This design was run with a modified .lib file in place of the original IHP SG13G2 PDK's. Gate delays, capacitances and power were changed (see the excerpt below), so these are not the results of the original IHP SG13G2. The PDK's .lef, .gds and wire RC files are unchanged.

===== src/rtl/dsc_pkg.sv =====
// Shared types and default widths for the DSC slice controller.
package dsc_pkg;

    localparam int unsigned DSC_DIM_W = 16;
    localparam int unsigned DSC_IDX_W = 12;

    typedef enum logic [2:0] {
        S_IDLE,
        S_CHECK,
        S_ISSUE,
        S_WAIT,
        S_NEXT,
        S_DONE
    } dsc_state_t;

    typedef struct packed {
        logic [DSC_DIM_W-1:0] pic_w;
        logic [DSC_DIM_W-1:0] pic_h;
        logic [DSC_DIM_W-1:0] slice_w;
        logic [DSC_DIM_W-1:0] slice_h;
    } dsc_cfg_t;

    typedef struct packed {
        logic [DSC_DIM_W-1:0] x;
        logic [DSC_DIM_W-1:0] y;
        logic [DSC_DIM_W-1:0] w;
        logic [DSC_DIM_W-1:0] h;
        logic [DSC_IDX_W-1:0] idx;
    } dsc_slice_cmd_t;

endpackage


===== src/rtl/dsc_slice_geom.sv =====
// Combinational raster step: next slice origin, its clipped size, and end-of-frame detect.
module dsc_slice_geom
    import dsc_pkg::*;
#(
    parameter int unsigned DIM_W = DSC_DIM_W
) (
    input  logic [DIM_W-1:0] pic_w,
    input  logic [DIM_W-1:0] pic_h,
    input  logic [DIM_W-1:0] slice_w,
    input  logic [DIM_W-1:0] slice_h,
    input  logic [DIM_W-1:0] x,
    input  logic [DIM_W-1:0] y,
    output logic [DIM_W-1:0] next_x,
    output logic [DIM_W-1:0] next_y,
    output logic [DIM_W-1:0] next_w,
    output logic [DIM_W-1:0] next_h,
    output logic             last
);

    logic [DIM_W:0]   sum_x;
    logic [DIM_W:0]   sum_y;
    logic             wrap;
    logic [DIM_W-1:0] rem_w;
    logic [DIM_W-1:0] rem_h;

    // One extra bit so x+slice_w / y+slice_h cannot wrap before the compare.
    assign sum_x  = {1'b0, x} + {1'b0, slice_w};
    assign wrap   = (sum_x >= {1'b0, pic_w});
    assign next_x = wrap ? '0 : sum_x[DIM_W-1:0];
    assign sum_y  = wrap ? ({1'b0, y} + {1'b0, slice_h}) : {1'b0, y};
    assign last   = (sum_y >= {1'b0, pic_h});
    assign next_y = sum_y[DIM_W-1:0];

    assign rem_w  = pic_w - next_x;
    assign rem_h  = last ? '0 : (pic_h - next_y);
    assign next_w = (slice_w < rem_w) ? slice_w : rem_w;
    assign next_h = (slice_h < rem_h) ? slice_h : rem_h;

endmodule


===== src/rtl/dsc_slice_ctrl.sv =====
// Frame slicer: validates a picture/slice configuration and issues clipped slice commands in raster order.
module dsc_slice_ctrl
    import dsc_pkg::*;
#(
    parameter int unsigned DIM_W = DSC_DIM_W,
    parameter int unsigned IDX_W = DSC_IDX_W
) (
    input  logic             clk,
    input  logic             rst_n,
    input  logic             cfg_start,
    input  logic [DIM_W-1:0] cfg_pic_w,
    input  logic [DIM_W-1:0] cfg_pic_h,
    input  logic [DIM_W-1:0] cfg_slice_w,
    input  logic [DIM_W-1:0] cfg_slice_h,
    input  logic             abort,
    output logic             busy,
    output logic             frame_done,
    output logic             cfg_err,
    output logic             slc_valid,
    input  logic             slc_ready,
    output logic [DIM_W-1:0] slc_x,
    output logic [DIM_W-1:0] slc_y,
    output logic [DIM_W-1:0] slc_w,
    output logic [DIM_W-1:0] slc_h,
    output logic [IDX_W-1:0] slc_idx,
    input  logic             slc_done,
    output logic             proto_err
);

    localparam int unsigned CNT_W = 2 * DIM_W + 2;
    localparam logic [CNT_W-1:0] CNT_MAX = CNT_W'(1) << IDX_W;

    dsc_state_t       state;
    logic [DIM_W-1:0] pic_w_q, pic_h_q, slice_w_q, slice_h_q;
    logic [DIM_W-1:0] x_q, y_q, w_q, h_q;
    logic [IDX_W-1:0] idx_q;

    logic [DIM_W-1:0] nx, ny, nw, nh;
    logic             last;

    logic [DIM_W:0]   sw_div, sh_div, cols, rows;
    logic [CNT_W-1:0] slice_cnt;
    logic             cfg_bad;

    assign slc_x   = x_q;
    assign slc_y   = y_q;
    assign slc_w   = w_q;
    assign slc_h   = h_q;
    assign slc_idx = idx_q;

    dsc_slice_geom #(.DIM_W(DIM_W)) u_geom (
        .pic_w   (pic_w_q),
        .pic_h   (pic_h_q),
        .slice_w (slice_w_q),
        .slice_h (slice_h_q),
        .x       (x_q),
        .y       (y_q),
        .next_x  (nx),
        .next_y  (ny),
        .next_w  (nw),
        .next_h  (nh),
        .last    (last)
    );

    // Zero divisors are replaced by 1; such configs are rejected by the zero test anyway.
    always_comb begin
        sw_div    = (slice_w_q == '0) ? (DIM_W+1)'(1) : {1'b0, slice_w_q};
        sh_div    = (slice_h_q == '0) ? (DIM_W+1)'(1) : {1'b0, slice_h_q};
        cols      = ({1'b0, pic_w_q} + {1'b0, slice_w_q} - (DIM_W+1)'(1)) / sw_div;
        rows      = ({1'b0, pic_h_q} + {1'b0, slice_h_q} - (DIM_W+1)'(1)) / sh_div;
        slice_cnt = CNT_W'(cols) * CNT_W'(rows);
        cfg_bad   = (pic_w_q == '0) || (pic_h_q == '0) ||
                    (slice_w_q == '0) || (slice_h_q == '0) ||
                    (slice_w_q > pic_w_q) || (slice_h_q > pic_h_q) ||
                    (slice_cnt > CNT_MAX);
    end

    always_ff @(posedge clk or negedge rst_n) begin
        if (!rst_n) begin
            state      <= S_IDLE;
            busy       <= 1'b0;
            frame_done <= 1'b0;
            cfg_err    <= 1'b0;
            slc_valid  <= 1'b0;
            proto_err  <= 1'b0;
            pic_w_q    <= '0;
            pic_h_q    <= '0;
            slice_w_q  <= '0;
            slice_h_q  <= '0;
            x_q        <= '0;
            y_q        <= '0;
            w_q        <= '0;
            h_q        <= '0;
            idx_q      <= '0;
        end else begin
            frame_done <= 1'b0;
            cfg_err    <= 1'b0;
            if (slc_done && state != S_WAIT) begin
                proto_err <= 1'b1;
            end
            if (abort && state != S_IDLE) begin
                state     <= S_IDLE;
                busy      <= 1'b0;
                slc_valid <= 1'b0;
            end else begin
                case (state)
                    S_IDLE: begin
                        if (cfg_start) begin
                            pic_w_q   <= cfg_pic_w;
                            pic_h_q   <= cfg_pic_h;
                            slice_w_q <= cfg_slice_w;
                            slice_h_q <= cfg_slice_h;
                            proto_err <= 1'b0;
                            busy      <= 1'b1;
                            state     <= S_CHECK;
                        end
                    end
                    S_CHECK: begin
                        if (cfg_bad) begin
                            cfg_err <= 1'b1;
                            busy    <= 1'b0;
                            state   <= S_IDLE;
                        end else begin
                            x_q       <= '0;
                            y_q       <= '0;
                            w_q       <= slice_w_q;
                            h_q       <= slice_h_q;
                            idx_q     <= '0;
                            slc_valid <= 1'b1;
                            state     <= S_ISSUE;
                        end
                    end
                    S_ISSUE: begin
                        if (slc_ready) begin
                            slc_valid <= 1'b0;
                            state     <= S_WAIT;
                        end
                    end
                    S_WAIT: begin
                        if (slc_done) begin
                            state <= S_NEXT;
                        end
                    end
                    S_NEXT: begin
                        x_q   <= nx;
                        y_q   <= ny;
                        idx_q <= idx_q + IDX_W'(1);
                        if (last) begin
                            frame_done <= 1'b1;
                            state      <= S_DONE;
                        end else begin
                            w_q       <= nw;
                            h_q       <= nh;
                            slc_valid <= 1'b1;
                            state     <= S_ISSUE;
                        end
                    end
                    S_DONE: begin
                        busy  <= 1'b0;
                        state <= S_IDLE;
                    end
                    default: begin
                        busy      <= 1'b0;
                        slc_valid <= 1'b0;
                        state     <= S_IDLE;
                    end
                endcase
            end
        end
    end

endmodule


===== config.mk =====
export PLATFORM = ihp-sg13g2
export DESIGN_NAME = dsc_slice_ctrl
export DESIGN_NICKNAME = d
export VERILOG_FILES = /design/src/rtl/dsc_pkg.sv /design/src/rtl/dsc_slice_geom.sv /design/src/rtl/dsc_slice_ctrl.sv
export SDC_FILE = /design/constraint.sdc
export NUM_CORES = 2
export LEC_CHECK = 0
export BUFFER_PORTS_ARGS = -buffer_cell sg13g2_buf_2
export CAP_MARGIN = 20
export CORE_MARGIN = 22
export CORE_UTILIZATION = 50
export CTS_CLUSTER_DIAMETER = 80
export DETAILED_ROUTE_END_ITERATION = 8
export LIB_FILES = /design/modified/sg13g2_stdcell_typ_1p20V_25C.lib
export PLACE_DENSITY = 0.72
export SYNTH_ARGS = -nofsm -noshare
export SYNTH_HDL_FRONTEND = slang
export SYNTH_HIERARCHICAL = 1
export SYNTH_SLANG_ARGS = --single-unit

===== constraint.sdc =====
create_clock -name clk -period 52.7 [get_ports clk]
set_input_delay 7.905 -clock clk [delete_from_list [all_inputs] [get_ports clk]]
set_output_delay 7.905 -clock clk [all_outputs]
set_load 0.005 [all_outputs]

===== ihp-sg13g2_excerpts/config.mk =====
# Excerpt of ihp-sg13g2/config.mk
# A value set with ?= is a default, which the design's own settings replace.
export DONT_USE_CELLS += \
sg13g2_lgcp_1 \
sg13g2_sighold \
sg13g2_slgcp_1 \
sg13g2_dfrbp_2
export CORE_MARGIN ?= 17.5
export PLACE_DENSITY ?= 0.65
export MIN_ROUTING_LAYER    ?= Metal2
export MAX_ROUTING_LAYER    ?= Metal5

===== ihp-sg13g2_excerpts/tech.lef =====
# Excerpt of ihp-sg13g2/lef/sg13g2_tech.lef
LAYER Metal1
  TYPE ROUTING ;
  DIRECTION HORIZONTAL ;
  PITCH 0.42 ;
  WIDTH 0.16 ;
END Metal1
LAYER Metal2
  TYPE ROUTING ;
  DIRECTION VERTICAL ;
  PITCH 0.48 ;
  WIDTH 0.20 ;
END Metal2
LAYER Metal3
  TYPE ROUTING ;
  DIRECTION HORIZONTAL ;
  PITCH 0.42 ;
  WIDTH 0.20 ;
END Metal3
LAYER Metal4
  TYPE ROUTING ;
  DIRECTION VERTICAL ;
  PITCH 0.48 ;
  WIDTH 0.20 ;
END Metal4
LAYER Metal5
  TYPE ROUTING ;
  DIRECTION HORIZONTAL ;
  PITCH 0.42 ;
  WIDTH 0.20 ;
END Metal5
# Excerpt of ihp-sg13g2/lef/sg13g2_stdcell.lef
SITE CoreSite
  CLASS CORE ;
  SIZE 0.48 BY 3.78 ;
END CoreSite

===== ihp-sg13g2_excerpts/setRC.tcl =====
# Excerpt of ihp-sg13g2/setRC.tcl
# kohm/um and pF/um, for estimates until the routed wires are extracted.
set_layer_rc -layer Metal2 -resistance 2.53519E-03 -capacitance 1.69121E-04
set_layer_rc -layer Metal3 -resistance 1.54329E-03 -capacitance 1.82832E-04
set_layer_rc -layer Metal4 -resistance 6.31424E-04 -capacitance 1.66454E-04
set_layer_rc -layer Metal5 -resistance 6.84051E-04 -capacitance 8.57431E-05
set_wire_rc -signal -resistance 2.07259E-03 -capacitance 1.73072E-04
set_wire_rc -clock -resistance 2.48603E-03 -capacitance 1.44812E-04

===== ihp-sg13g2_excerpts/modified/cells.lib =====
/* Modified .lib (not the original IHP SG13G2 values) */
/* Excerpt of the modified library that the flow read. Cells: for some kinds of gate, the type with
   the most total area after synthesis. Some cells of the worst setup path after layout are
   included. Delay tables are given for some arcs of that path, cut to the rows and columns near its
   slews and loads. Where several tables fit an arc's edges, the slowest sets its delay; tables that
   set no delay on this path are left out. The other tables are samples, cut to their first index
   points. Everything else is left out. */
/* /design/modified/sg13g2_stdcell_typ_1p20V_25C.lib (modified) */
library (sg13g2_stdcell_typ_1p20V_25C) {
  delay_model : table_lookup;
  capacitive_load_unit (1,pf);
  leakage_power_unit : "1pW";
  time_unit : "1ns";
  voltage_unit : "1V";
  input_threshold_pct_fall : 50;
  input_threshold_pct_rise : 50;
  nom_voltage : 1.2;
  output_threshold_pct_fall : 50;
  output_threshold_pct_rise : 50;
  slew_lower_threshold_pct_fall : 20;
  slew_lower_threshold_pct_rise : 20;
  slew_upper_threshold_pct_fall : 80;
  slew_upper_threshold_pct_rise : 80;
  power_lut_template (POWER_7x7ds1) {
    variable_1 : input_transition_time;
    variable_2 : total_output_net_capacitance;
  }
  lu_table_template (TIMING_DELAY_7x7ds1) {
    variable_1 : input_net_transition;
    variable_2 : total_output_net_capacitance;
  }
  cell (sg13g2_a21oi_1) {
    area : 9.072;
    cell_leakage_power : 64.1071;
    pin (Y) {
      direction : "output";
      function : "!((A1*A2)+B1)";
      max_capacitance : 0.3;
    }
    pin (A1) {
      direction : "input";
      capacitance : 0.00244128;
    }
    pin (A2) {
      direction : "input";
      capacitance : 0.00247009;
    }
    pin (B1) {
      direction : "input";
      capacitance : 0.00233141;
    }
  }
  cell (sg13g2_a22oi_1) {
    area : 10.8486;
    pin (Y) {
      direction : "output";
      function : "!((A1*A2)+(B1*B2))";
      max_capacitance : 0.3;
      timing () {
        related_pin : "A2";
        timing_sense : negative_unate;
        timing_type : combinational;
        when : "(A1 * B1)";
        cell_rise (TIMING_DELAY_7x7ds1) {
          index_1 ("0.0966, 0.174");
          index_2 ("0.001, 0.0234");
          values ( \
            "0.106067, 0.262103", \
            "0.127885, 0.294997" \
          );
        }
      }
    }
    pin (A1) {
      direction : "input";
      capacitance : 0.00251392;
    }
    pin (A2) {
      direction : "input";
      capacitance : 0.00250751;
    }
    pin (B1) {
      direction : "input";
      capacitance : 0.00246067;
    }
    pin (B2) {
      direction : "input";
      capacitance : 0.00244247;
    }
  }
  cell (sg13g2_and2_1) {
    area : 9.072;
    cell_leakage_power : 70.1811;
    pin (X) {
      direction : "output";
      function : "(A*B)";
      max_capacitance : 0.3;
      timing () {
        related_pin : "A";
        timing_sense : positive_unate;
        timing_type : combinational;
        cell_rise (TIMING_DELAY_7x7ds1) {
          index_1 ("0.0186, 0.0966, 0.174");
          index_2 ("0.001, 0.0234");
          values ( \
            "0.0609937, 0.124275", \
            "0.0906082, 0.154785", \
            "0.110042, 0.174979" \
          );
        }
      }
    }
    pin (A) {
      direction : "input";
      capacitance : 0.0022883;
    }
    pin (B) {
      direction : "input";
      capacitance : 0.00228251;
    }
  }
  cell (sg13g2_buf_1) {
    area : 7.2576;
    cell_leakage_power : 43.0236;
    pin (X) {
      direction : "output";
      function : "A";
      max_capacitance : 0.3;
      timing () {
        related_pin : "A";
        timing_sense : positive_unate;
        timing_type : combinational;
        cell_rise (TIMING_DELAY_7x7ds1) {
          index_1 ("0.174, 0.3294, 0.6408");
          index_2 ("0.0234, 0.039, 0.0648");
          values ( \
            "0.128084, 0.160757, 0.214709", \
            "0.152028, 0.184639, 0.238348", \
            "0.186756, 0.219088, 0.272728" \
          );
        }
      }
    }
    pin (A) {
      direction : "input";
      capacitance : 0.00201442;
    }
  }
  cell (sg13g2_dfrbpq_1) {
    area : 48.9888;
    cell_leakage_power : 270.573;
    pin (Q) {
      direction : "output";
      function : "IQ";
      max_capacitance : 0.3;
      timing () {
        related_pin : "CLK";
        timing_sense : non_unate;
        timing_type : rising_edge;
        cell_fall (TIMING_DELAY_7x7ds1) {
          index_1 ("0.0186, 0.0966");
          index_2 ("0.039, 0.0648, 0.108");
          values ( \
            "0.22667, 0.279799, 0.368701", \
            "0.261891, 0.314992, 0.403754" \
          );
        }
      }
    }
    pin (CLK) {
      direction : "input";
      capacitance : 0.00224344;
    }
    pin (D) {
      direction : "input";
      capacitance : 0.00114989;
    }
    pin (RESET_B) {
      direction : "input";
      capacitance : 0.00412019;
    }
    ff (IQ,IQN) {
      clear : "RESET_B'";
      clocked_on : "CLK";
      next_state : "D";
    }
  }
  cell (sg13g2_inv_1) {
    area : 5.4432;
    cell_leakage_power : 47.8824;
    pin (Y) {
      direction : "output";
      function : "!(A)";
      max_capacitance : 0.3;
      timing () {
        related_pin : "A";
        timing_sense : negative_unate;
        timing_type : combinational;
        cell_rise (TIMING_DELAY_7x7ds1) {
          index_1 ("0.0186, 0.0966, 0.174, 0.3294");
          index_2 ("0.0234, 0.039, 0.0648");
          values ( \
            "0.0764072, 0.115323, 0.179564", \
            "0.114641, 0.155108, 0.219556", \
            "0.144927, 0.190113, 0.257358", \
            "0.191778, 0.248773, 0.326971" \
          );
        }
      }
    }
    pin (A) {
      direction : "input";
      capacitance : 0.00263805;
    }
  }
  cell (sg13g2_mux2_1) {
    area : 18.144;
    cell_leakage_power : 103.462;
    pin (X) {
      direction : "output";
      function : "(!S*A0)+(S*A1)";
      max_capacitance : 0.3;
      timing () {
        related_pin : "A0";
        timing_sense : positive_unate;
        timing_type : combinational;
        cell_rise (TIMING_DELAY_7x7ds1) {
          index_1 ("0.0186, 0.0966, 0.174");
          index_2 ("0.001, 0.0234, 0.039");
          values ( \
            "0.0909821, 0.172309, 0.223429", \
            "0.13188, 0.213591, 0.264821", \
            "0.159711, 0.24245, 0.293845" \
          );
        }
      }
    }
    pin (A0) {
      direction : "input";
      capacitance : 0.00258591;
    }
    pin (A1) {
      direction : "input";
      capacitance : 0.00268269;
    }
    pin (S) {
      direction : "input";
      capacitance : 0.00469679;
    }
  }
  cell (sg13g2_nand2_1) {
    area : 7.2576;
    cell_leakage_power : 72.3086;
    pin (Y) {
      direction : "output";
      function : "!(A*B)";
      max_capacitance : 0.3;
      timing () {
        related_pin : "A";
        timing_sense : negative_unate;
        timing_type : combinational;
        cell_fall (TIMING_DELAY_7x7ds1) {
          index_1 ("0.0966, 0.174");
          index_2 ("0.039, 0.0648, 0.108");
          values ( \
            "0.253195, 0.369142, 0.563119", \
            "0.297209, 0.41515, 0.609191" \
          );
        }
      }
    }
    pin (A) {
      direction : "input";
      capacitance : 0.00190471;
    }
    pin (B) {
      direction : "input";
      capacitance : 0.00196556;
    }
  }
  cell (sg13g2_nor2_1) {
    area : 7.2576;
    cell_leakage_power : 68.8265;
    pin (Y) {
      direction : "output";
      function : "!(A+B)";
      max_capacitance : 0.3;
      internal_power () {
        related_pin : "B";
        rise_power (POWER_7x7ds1) {
          index_1 ("0.0186, 0.0966, 0.174");
          index_2 ("0.001, 0.0234, 0.039");
          values ( \
            "0.00206115, 0.00244667, 0.00244898", \
            "0.00198418, 0.00221294, 0.00224572", \
            "0.00212636, 0.00219253, 0.0022101" \
          );
        }
      }
    }
    pin (A) {
      direction : "input";
      capacitance : 0.00261498;
    }
    pin (B) {
      direction : "input";
      capacitance : 0.00251039;
    }
  }
  cell (sg13g2_nor4_2) {
    area : 21.7728;
    pin (Y) {
      direction : "output";
      function : "!(A+B+C+D)";
      max_capacitance : 0.6;
      timing () {
        related_pin : "B";
        timing_sense : negative_unate;
        timing_type : combinational;
        cell_rise (TIMING_DELAY_7x7ds1) {
          index_1 ("0.174, 0.3294");
          index_2 ("0.001, 0.0468");
          values ( \
            "0.134938, 0.390519", \
            "0.155642, 0.42716" \
          );
        }
      }
    }
    pin (A) {
      direction : "input";
      capacitance : 0.00495264;
    }
    pin (B) {
      direction : "input";
      capacitance : 0.00491676;
    }
    pin (C) {
      direction : "input";
      capacitance : 0.00487797;
    }
    pin (D) {
      direction : "input";
      capacitance : 0.00475921;
    }
  }
  cell (sg13g2_o21ai_1) {
    area : 9.072;
    cell_leakage_power : 60.7872;
    pin (Y) {
      direction : "output";
      function : "!((A1+A2)*B1)";
      max_capacitance : 0.3;
      timing () {
        related_pin : "A1";
        timing_sense : negative_unate;
        timing_type : combinational;
        cell_rise (TIMING_DELAY_7x7ds1) {
          index_1 ("0.0186, 0.0966");
          index_2 ("0.001, 0.0234");
          values ( \
            "0.0855571, 0.286243", \
            "0.122046, 0.327721" \
          );
        }
      }
      internal_power () {
        related_pin : "B1";
        rise_power (POWER_7x7ds1) {
          index_1 ("0.0186, 0.0966");
          index_2 ("0.001, 0.0234");
          values ( \
            "0.00139817, 0.00182217", \
            "0.00127155, 0.00162731" \
          );
        }
      }
    }
    pin (A1) {
      direction : "input";
      capacitance : 0.00229265;
    }
    pin (A2) {
      direction : "input";
      capacitance : 0.00227161;
    }
    pin (B1) {
      direction : "input";
      capacitance : 0.00218255;
    }
  }
  cell (sg13g2_or3_1) {
    area : 12.7008;
    cell_leakage_power : 91.4423;
    pin (X) {
      direction : "output";
      function : "(A+B+C)";
      max_capacitance : 0.3;
    }
    pin (A) {
      direction : "input";
      capacitance : 0.00207538;
    }
    pin (B) {
      direction : "input";
      capacitance : 0.0020221;
    }
    pin (C) {
      direction : "input";
      capacitance : 0.00192246;
    }
  }
  cell (sg13g2_or4_1) {
    area : 14.5152;
    pin (X) {
      direction : "output";
      function : "(A+B+C+D)";
      max_capacitance : 0.3;
      timing () {
        related_pin : "B";
        timing_sense : positive_unate;
        timing_type : combinational;
        cell_rise (TIMING_DELAY_7x7ds1) {
          index_1 ("0.0966, 0.174, 0.3294");
          index_2 ("0.001, 0.0234, 0.039");
          values ( \
            "0.085418, 0.139629, 0.174302", \
            "0.107803, 0.162955, 0.197585", \
            "0.140374, 0.197591, 0.231918" \
          );
        }
      }
    }
    pin (A) {
      direction : "input";
      capacitance : 0.00207028;
    }
    pin (B) {
      direction : "input";
      capacitance : 0.00199772;
    }
    pin (C) {
      direction : "input";
      capacitance : 0.00197151;
    }
    pin (D) {
      direction : "input";
      capacitance : 0.00190583;
    }
  }
  cell (sg13g2_xnor2_1) {
    area : 14.5152;
    cell_leakage_power : 77.9068;
    pin (Y) {
      direction : "output";
      function : "!(A^B)";
      max_capacitance : 0.3;
      timing () {
        related_pin : "A";
        timing_sense : non_unate;
        timing_type : combinational;
        cell_rise (TIMING_DELAY_7x7ds1) {
          index_1 ("0.0186, 0.0966, 0.174");
          index_2 ("0.001, 0.0234");
          values ( \
            "0.0565719, 0.193872", \
            "0.0852153, 0.227326", \
            "0.103009, 0.256222" \
          );
        }
      }
      internal_power () {
        related_pin : "B";
        rise_power (POWER_7x7ds1) {
          index_1 ("0.0186, 0.0966");
          index_2 ("0.001, 0.0234, 0.039");
          values ( \
            "0.00509098, 0.00506982, 0.00495432", \
            "0.00487518, 0.00497608, 0.00495156" \
          );
        }
      }
    }
    pin (A) {
      direction : "input";
      capacitance : 0.00556557;
    }
    pin (B) {
      direction : "input";
      capacitance : 0.00503743;
    }
  }
}

The following results are with the modified .lib, not the original.
== Yosys cells after proc, flatten, opt, wreduce, memory -nomap -nowiden ==
Index checks and enable logic that the tools add are counted.

* Output and inout bits: 81
* Bits of input ports: 70
* Logic and storage cells: 118
* Register bits: 148

* Bitwise operators: 1
* $lt $le $gt $ge: 7
* Add/sub/neg operators: 9
* Equal/unequal tests: 16
* Multiply operators: 1
* Muxes and demuxes: 44
* Reductions and logical operators: 23
* Div/mod/pow operators: 2

{| class="wikitable"
|+ Operators by type and width
! operator !! number
|-
| 16-bit two-way mux || 11
|-
| 16-bit case mux with 2 select lines || 4
|-
| 16-bit by 16-bit adder with 17-bit output || 4
|-
| 16-bit logical NOT || 4
|-
| 17-bit by 17-bit divider with 17-bit output || 2
|-
| 17-bit by 16-bit >= comparator with 1-bit output || 2
|-
| 34-bit by 13-bit greater-than comparator with 1-bit output (second input constant) || 1
|-
| 17-bit by 17-bit multiplier with 34-bit output || 1
|-
| 17-bit by 1-bit subtractor with 17-bit output (second input constant) || 2
|-
| 16-bit greater-than comparator || 2
|-
| 16-bit less-than comparator || 2
|-
| 16-bit subtractor || 2
|-
| 12-bit case mux with 2 select lines || 1
|-
| 3-bit inequality test (second input constant) || 6
|-
| 1-bit two-way mux || 17
|-
| 17-bit two-way mux || 1
|-
| 3-bit two-way mux || 5
|-
| 3-bit case mux with 5 select lines || 1
|-
| 12-bit by 1-bit adder with 12-bit output (second input constant) || 1
|-
| 12-bit two-way mux || 1
|-
| 3-bit AND reduction || 4
|-
| 4-bit AND reduction || 2
|-
| 3-bit by 2-bit equality test with 1-bit output (second input constant) || 2
|-
| 3-bit equality test (second input constant) || 2
|-
| other kinds (14) || 23
|}

== Longest topological paths before layout ==
* Word-level depth: 10
* Mapped depth: 190
* Depth with buffers taken out: 117

== By module ==
Netlist, hierarchy kept.

{| class="wikitable"
|+ Modules (own cells, without submodules)
! module !! cells an instance !! area an instance (sq um) !! times used !! seq. area each (sq um)
|-
| dsc_slice_ctrl || 8,342 || 91,417.1 || 1 || 7,250.3
|-
| dsc_slice_geom || 1,249 || 12,462.1 || 1 || 0.0
|}

== Worst setup path after synthesis ==
No wires, ideal clock.

* Path type: reg2reg
* Start point: reg pic_h_q[7]
* End point: reg w_q[3] (netlist: slc_w[3])
* Data arrival time: 16,882 ps
* Period minus slack after synthesis: 17,003 ps
* Required time: 52,579 ps
* Stages on the path, launching flop included: 173
* Slack: 35,697 ps
* Path through: dfrbpq_1 -> buf_2 -> xor2_1 -> buf_1 -> mux2_1 -> o21ai_1 -> buf_1 -> a221oi_1 -> buf_1 -> a21o_1 -> buf_2 -> and2_1 -> buf_1 -> a221oi_1 -> o21ai_1 -> or2_1 -> buf_4 -> a21o_1 -> (+137 left out) -> a21o_1 -> a21oi_2 -> o21ai_1 -> a21oi_2 -> o21ai_1 -> nand3_1 -> a21oi_2 -> xnor2_1 -> nand4_1 -> a21oi_2 -> nand4_1 -> buf_1 -> nor4_2 -> buf_8 -> a21oi_2 -> buf_8 -> buf_16 -> a22oi_1

* Longest elaborated chain between the ends: 9
* Elaborated cells on any way between the ends: 17
* Those cells by class: add/sub: 2; mul: 1; div: 1; order compare: 3; eq/ne: 2; reduce/logical: 8

{| class="wikitable"
|+ Ends and longest elaborated chain
! item !! line !! text
|-
| start: declaration || dsc_slice_ctrl.sv:34 || <nowiki>logic [DIM_W-1:0] pic_w_q, pic_h_q, slice_w_q, slice_h_q;</nowiki>
|-
| start signal: assignment || dsc_slice_ctrl.sv:110 || <nowiki>pic_h_q <= cfg_pic_h;</nowiki>
|-
| parallel branches: the longest is 8 deep, another holds 17-bit by 17-bit multiplier with 34-bit output || - ||
|-
| 4-bit AND reduction (no line) * || - ||
|-
| end signal: assignment || dsc_slice_ctrl.sv:126 || <nowiki>w_q <= slice_w_q;</nowiki>
|-
| end signal: assignment || dsc_slice_ctrl.sv:152 || <nowiki>w_q <= nw;</nowiki>
|-
| end: declaration || dsc_slice_ctrl.sv:35 || <nowiki>logic [DIM_W-1:0] x_q, y_q, w_q, h_q;</nowiki>
|}

Every way passes the cells marked *.
A chain may end at the register's enable or synchronous reset.

== Final worst setup path ==
* Start point: reg slice_w_q[9]
* End point: reg w_q[6] (netlist: slc_w[6])

* Longest elaborated chain between the ends: 8
* Elaborated cells on any way between the ends: 26
* Those cells by class: add/sub: 4; mul: 1; div: 1; order compare: 5; eq/ne: 2; mux: 6; reduce/logical: 7

{| class="wikitable"
|+ Ends and longest elaborated chain
! item !! line !! text
|-
| start: declaration || dsc_slice_ctrl.sv:34 ||
|-
| start signal: assignment || dsc_slice_ctrl.sv:111 || <nowiki>slice_w_q <= cfg_slice_w;</nowiki>
|-
| 16-bit by 16-bit adder with 17-bit output (tied with other cells) || dsc_slice_ctrl.sv:69 || <nowiki>cols = ({1'b0, pic_w_q} + {1'b0, slice_w_q} - (DIM_W+1)'(1)) / sw_div;</nowiki>
|-
| 17-bit by 1-bit subtractor with 17-bit output (tied with other cells) || dsc_slice_ctrl.sv:69 ||
|-
| 17-bit by 17-bit divider with 17-bit output (tied with other cells) || dsc_slice_ctrl.sv:69 ||
|-
| 17-bit by 17-bit multiplier with 34-bit output (tied with other cells) || dsc_slice_ctrl.sv:71 || <nowiki>slice_cnt = CNT_W'(cols) * CNT_W'(rows);</nowiki>
|-
| 34-bit by 13-bit greater-than comparator with 1-bit output (tied with other cells) || dsc_slice_ctrl.sv:75 || <nowiki>(slice_cnt > CNT_MAX);</nowiki>
|-
| 1-bit logical OR or 16-bit two-way mux (tied branches) || dsc_slice_ctrl.sv:74, dsc_slice_geom.sv:36 ||
|-
| 2-bit inequality test (no line) or 16-bit two-way mux (tied branches) || - ||
|-
| 4-bit AND reduction (no line) or 16-bit case mux with 2 select lines (tied branches) || - ||
|}

Parallel ways exist; a longest one is shown, timed or not. The select of a mux whose other input is x is not followed.

== Use of the excerpt's cells after synthesis ==
{| class="wikitable"
|+ Cells by type
! cell !! number !! total area (sq um)
|-
| xnor2_1 || 856 || 12,425.0
|-
| o21ai_1 || 905 || 8,210.2
|-
| nor2_1 || 1,011 || 7,337.4
|-
| dfrbpq_1 || 148 || 7,250.3
|-
| nand2_1 || 988 || 7,170.5
|-
| buf_1 || 742 || 5,385.1
|-
| a21oi_1 || 587 || 5,325.3
|-
| mux2_1 || 181 || 3,284.1
|-
| a22oi_1 || 210 || 2,278.2
|-
| and2_1 || 222 || 2,014.0
|-
| inv_1 || 355 || 1,932.3
|-
| or3_1 || 113 || 1,435.2
|-
| or4_1 || 51 || 740.3
|-
| nor4_2 || 14 || 304.8
|-
| types not in the excerpt (30) || 3,208 || 38,786.4
|-
| total || 9,591 || 103,879.2
|}

== Slew, load and delay along the final worst setup path ==
Extracted parasitics: loads include the wires, and delays are computed at the effective capacitance, not at the whole load.

* Path type: reg2reg
* Clock arrival at the launching flip-flop: 0.2058 ns

{| class="wikitable"
|+ Arcs
! cell !! pins !! transitions !! input wire delay (ns) !! input slew (ns) !! fanout !! load capacitance (pF) !! arc delay (ns) !! arrival at the output (ns)
|-
| dfrbpq_1 || CLK -> Q || rise -> fall || 0.0000 || 0.0152 || 8 || 0.0430 || 0.2325 || 0.4383
|-
| inv_1 || A -> Y || fall -> rise || 0.0016 || 0.1274 || 4 || 0.0271 || 0.1364 || 0.5763
|-
| nand2_1 || A -> Y || rise -> fall || 0.0001 || 0.1151 || 3 || 0.0606 || 0.3600 || 0.9364
|-
| nor3_1 || C -> Y || fall -> rise || 0.0007 || 0.3813 || 3 || 0.0129 || 0.2425 || 1.1796
|-
| nor2b_1 || B_N -> Y || rise -> rise || 0.0001 || 0.2179 || 7 || 0.0438 || 0.3502 || 1.5299
|-
| nand3_1 || B -> Y || rise -> fall || 0.0003 || 0.3357 || 6 || 0.0344 || 0.4204 || 1.9506
|-
| o21ai_1 || A2 -> Y || fall -> rise || 0.0004 || 0.3567 || 7 || 0.0333 || 0.5560 || 2.5070
|-
| buf_1 || A -> X || rise -> rise || 0.0002 || 0.4903 || 8 || 0.0371 || 0.1980 || 2.7052
|-
| a221oi_1 || B1 -> Y || rise -> fall || 0.0011 || 0.1190 || 1 || 0.0082 || 0.1376 || 2.8439
|-
| a21o_1 || A2 -> X || fall -> fall || 0.0001 || 0.1162 || 1 || 0.0037 || 0.1685 || 3.0125
|-
| o21ai_1 || A1 -> Y || fall -> rise || 0.0000 || 0.0348 || 4 || 0.0174 || 0.2407 || 3.2533
|-
| a21oi_1 || A1 -> Y || rise -> fall || 0.0002 || 0.2555 || 5 || 0.0220 || 0.2722 || 3.5257
|-
| (+102 left out) || - || - || - || - || - || - || - || -
|-
| a21oi_2 || A2 -> Y || fall -> rise || 0.0001 || 0.1440 || 2 || 0.0082 || 0.1293 || 24.2876
|-
| o21ai_1 || A2 -> Y || rise -> fall || 0.0001 || 0.0805 || 4 || 0.0224 || 0.2005 || 24.4882
|-
| a21o_1 || A1 -> X || fall -> fall || 0.0004 || 0.1908 || 1 || 0.0032 || 0.1759 || 24.6645
|-
| a221oi_1 || A2 -> Y || fall -> rise || 0.0000 || 0.0402 || 1 || 0.0035 || 0.1732 || 24.8377
|-
| or4_1 || B -> X || rise -> rise || 0.0000 || 0.1504 || 1 || 0.0028 || 0.1054 || 24.9431
|-
| nand4_1 || B -> Y || rise -> fall || 0.0000 || 0.0232 || 2 || 0.0128 || 0.1830 || 25.1261
|-
| nor4_2 || B -> Y || fall -> rise || 0.0002 || 0.1873 || 2 || 0.0400 || 0.3541 || 25.4804
|-
| buf_1 || A -> X || rise -> rise || 0.0034 || 0.3966 || 8 || 0.0531 || 0.2203 || 25.7040
|-
| a21oi_2 || B1 -> Y || rise -> fall || 0.0019 || 0.1663 || 5 || 0.0260 || 0.1212 || 25.8271
|-
| buf_1 || A -> X || fall -> fall || 0.0004 || 0.1104 || 8 || 0.0394 || 0.1359 || 25.9634
|-
| buf_1 || A -> X || fall -> fall || 0.0008 || 0.0954 || 8 || 0.0430 || 0.1382 || 26.1024
|-
| a22oi_1 || A2 -> Y || fall -> rise || 0.0016 || 0.1038 || 1 || 0.0066 || 0.1470 || 26.2511
|}

* Data arrival time: 26.2512 ns
* Required time: 52.7685 ns
* Slack: 26.5173 ns

The following results are with the modified .lib, not the original.
==> flow_summary_export.csv <==
group,metric,value,unit
logic_synthesis,synth_area_leader_cell,"sg13g2_xnor2_1",
placed_design,gpl.final_weighted_congestion,0.603,
sta,hold_slack,267,ps
logic_synthesis,warning_count_from_the_yosys_run,4,
setup_path,worst_ep_arrival_time,26250,ps
logic_synthesis,syn_nets,9661,
routing,drcViolationCount,0,
sta,fin_crit_share,49.7,%
routing,metal4RoutedLength,33400,um
setup_path,critical_path.startpoint_type,"register",
global_routing,grt_start_max_net_pins,17,
routing,maxUsedRoutingLayer,"Metal5",
die,fp.dieW,500,um
sta,number_of_max_fanout_violations_in_the_final_report,1,
setup_path,reg2reg_to,"slc_w[6]",
logic_synthesis,syn-instance-count,9591,
worst_hold_path,min_delay_path_depth,2,
routing,vias_per_cell,7.40,
clock_network,cts_made_buffers,49,
setup_path,cpPeakStageDelay,560,ps
setup_path,regToRegSetupSlack,26520,ps
die,core_region_area,0.207,mm2
setup_path,setup.worst_path.class,"register to register",
global_routing,antenna_found_initial,0,
clock_network,clock_network_latency_to_the_later_pin_of_the_worst_skew_pair,230,ps
global_routing,grt_first_pass_wirelength,415000,um
global_routing,grt.total_usage,13.6,%
routing,detail_route.wirelength.metal2,119000,um
logic_synthesis,synthTopCellsByArea,"sg13g2_xnor2_1 (12%), sg13g2_o21ai_1 (7.9%), sg13g2_nor2_1 (7.1%)",
worst_hold_path,startpoint_of_the_most_critical_hold_path,"slc_w[14]",
routing,num_vias,66091,
finish,finalNetCount,8989,
clock_network,clock_tree.htree_level_count,5,
sta,slew_headroom,72.3,%
routing,wl_metal3,121000,um
setup_path,cp-end-kind,"register",
die,fp.dieArea,0.250,mm2
logic_synthesis,synth_top_area_share,12.0,%
die,design.portCount,151,
sta,timing.final.setup_violations,0,
sta,fin_setup_tns,0,ps
routing,antenna_left,0,
clock_network,cts-hold-fix-buffers,0,
sta,final.setup_skew,24.7,ps
clock_network,cts_max_path_bufs,3,
setup_path,ff2ff_path_depth,125,
clock_network,cts_tree,"done",
die,row_count,120,
routing,first_iter_violations,6276,
sta,report.final.slew_viol_count,0,
logic_synthesis,synth-seq-cells,148,
finish,layout_cell_share_with_drive_strength_beyond_1,3.91,%
global_routing,first_global_vias,59608,
logic_synthesis,synth_ff_type,"sg13g2_dfrbpq_1",
clock_network,clock_sinks,148,
die,tap_cells,0,
sta,setup_ws,26520,ps
placed_design,dp.final_hpwl,227000,um
placed_design,io_buffer_count,150,
sta,finalHoldViolations,0,
run_status,run_status,"complete, but fails checks",
setup_path,worst_path_most_repeated_cell,"sg13g2_o21ai_1",
logic_synthesis,yosys-top-cells-count,"sg13g2_nor2_1 (1011), sg13g2_nand2_1 (988), sg13g2_o21ai_1 (905)",
sta,post-route-min-period,26180,ps
setup_path,cp.required,52770,ps
clock_network,post_cts.resized_instances,0,
setup_path,crit_fanout,8,
die,die_height,500,um
clock_network,clk_pin_slew,20,ps
logic_synthesis,synth_most_common_cell,"sg13g2_nor2_1",
global_routing,grt.overflow.total,0,
routing,drt_first_pass_iters,5,
finish,register_area,0.00725,mm2
placed_design,place_ws,27190,ps
sta,grt_setup_unrepaired,"no",
finish,area_of_the_multi_input_gates,0.0778,mm2
setup_path,reg2reg_from,"slice_w_q[9]",
clock_network,cts_root_buf,"sg13g2_buf_16",
clock_network,post_cts.repair.setup_buffers,0,
run_status,violations,"max-fanout violations",
die,initial_core_util,50.3,%
sta,max_freq,38.2,MHz
finish,areaGrowthSynthToFinish,-8.00,%
setup_path,timing.critical_path.slowest_stage_cell,"sg13g2_o21ai_1",
logic_synthesis,yosysSeqAreaShare,6.98,%
worst_hold_path,worstHoldPathType,"register to register",
run,drv_cap,0,
logic_synthesis,synth.cell_area,0.104,mm2
finish,insertedDiodeCount,0,
finish,layout.filler_cells,13142,
routing,detail_route.wl_per_cell,30.8,um
sta,tightestPinTransition,694,ps
logic_synthesis,ys_types,44,
logic_synthesis,postSynthAreaPerCell,10.8,um2
worst_hold_path,worstHoldEndpoint,"slc_w[14]",
routing,finalWirelength,275000,um
==> state kept, by name, summed over array words and instances, names as in the netlist, 3 cells and up <==
name	flops
slc_idx	12
slice_w_q	16
state	3
slc_h	16
pic_h_q	16
pic_w_q	16
slc_y	16
slc_x	16
slice_h_q	16
slc_w	16
==> final cells by class <==
| type | count | share of cell area [%] |
|---|---|---|
| sequential | 148 | 7.59 |
| clock buffer | 61 | 2.44 |
| multi-input combinational | 7536 | 81.4 |
| inverter | 366 | 2.11 |
| timing repair buffer | 818 | 6.50 |
==> worst max-delay path, delay by kind of cell, from the launching register on <==
kind / cells / cell delay (ps)
AO/OA/AOI/OAI: 66 / 14840
AND/OR/NAND/NOR: 39 / 7360
buffers and inverters: 13 / 2030
XOR/XNOR: 5 / 1010
multiplexers: 2 / 560
flip-flops: 1 / 230
==> stage by stage <==
step,utilization [%],instances,instance area (um2)
floorplan,-,9591,104000
global placement,45.1,8868,93200
detailed placement,45.1,8868,93200
CTS,46.3,8929,95600
global route,46.3,8929,95600
finish,46.3,8929,95600
==> layout by cell type (no fill, tap or decap), drive strengths merged, types with 136 or more instances in the layout <==
cell / n
a221oi: 281
or2: 140
nand2b: 203
inv: 366
mux2: 183
xnor2: 856
nor2: 1029
and2: 223
buf: 879
nand2: 1004
nor4: 136
xor2: 215
a22oi: 210
dfrbpq: 148
o21ai: 905
a21o: 281
nor3: 285
nand3: 355
a21oi: 625
==> kinds of logic after synthesis <==
logic type                count (synthesis)  share of synthesized area, %
xor gates and xnor gates               1071                          15.0
DFF                                     148                          6.98
muxes                                   183                          3.20
AOI/OAI and AO/OA                      2302                          23.1
and+or+nand+nor                        3980                          33.6
buffers and inverters                  1907                          18.2
==> worst max-delay path by stage <==
stage / startpoint / to / depth (start not counted)
finish: slice_w_q[9] / slc_w[6] / 125
global route: slice_w_q[9] / slc_w[6] / 125
CTS: slice_w_q[9] / slc_h[8] / 125
detailed placement: slice_w_q[9] / slc_w[6] / 125
global placement: slice_w_q[9] / slc_h[3] / 124
floorplan: pic_h_q[7] / slc_w[3] / 172
==> metal layers <==
metal / GRT usage [%] / up-vias
Metal5: 0.227 / -
Metal1: - / 30795
Metal2: 32.1 / 30382
Metal3: 21.5 / 4740
Metal4: 1.66 / 174
Power is not shown: default switching activity piles up to over one toggle a cycle in this logic, so the estimate is an artifact.
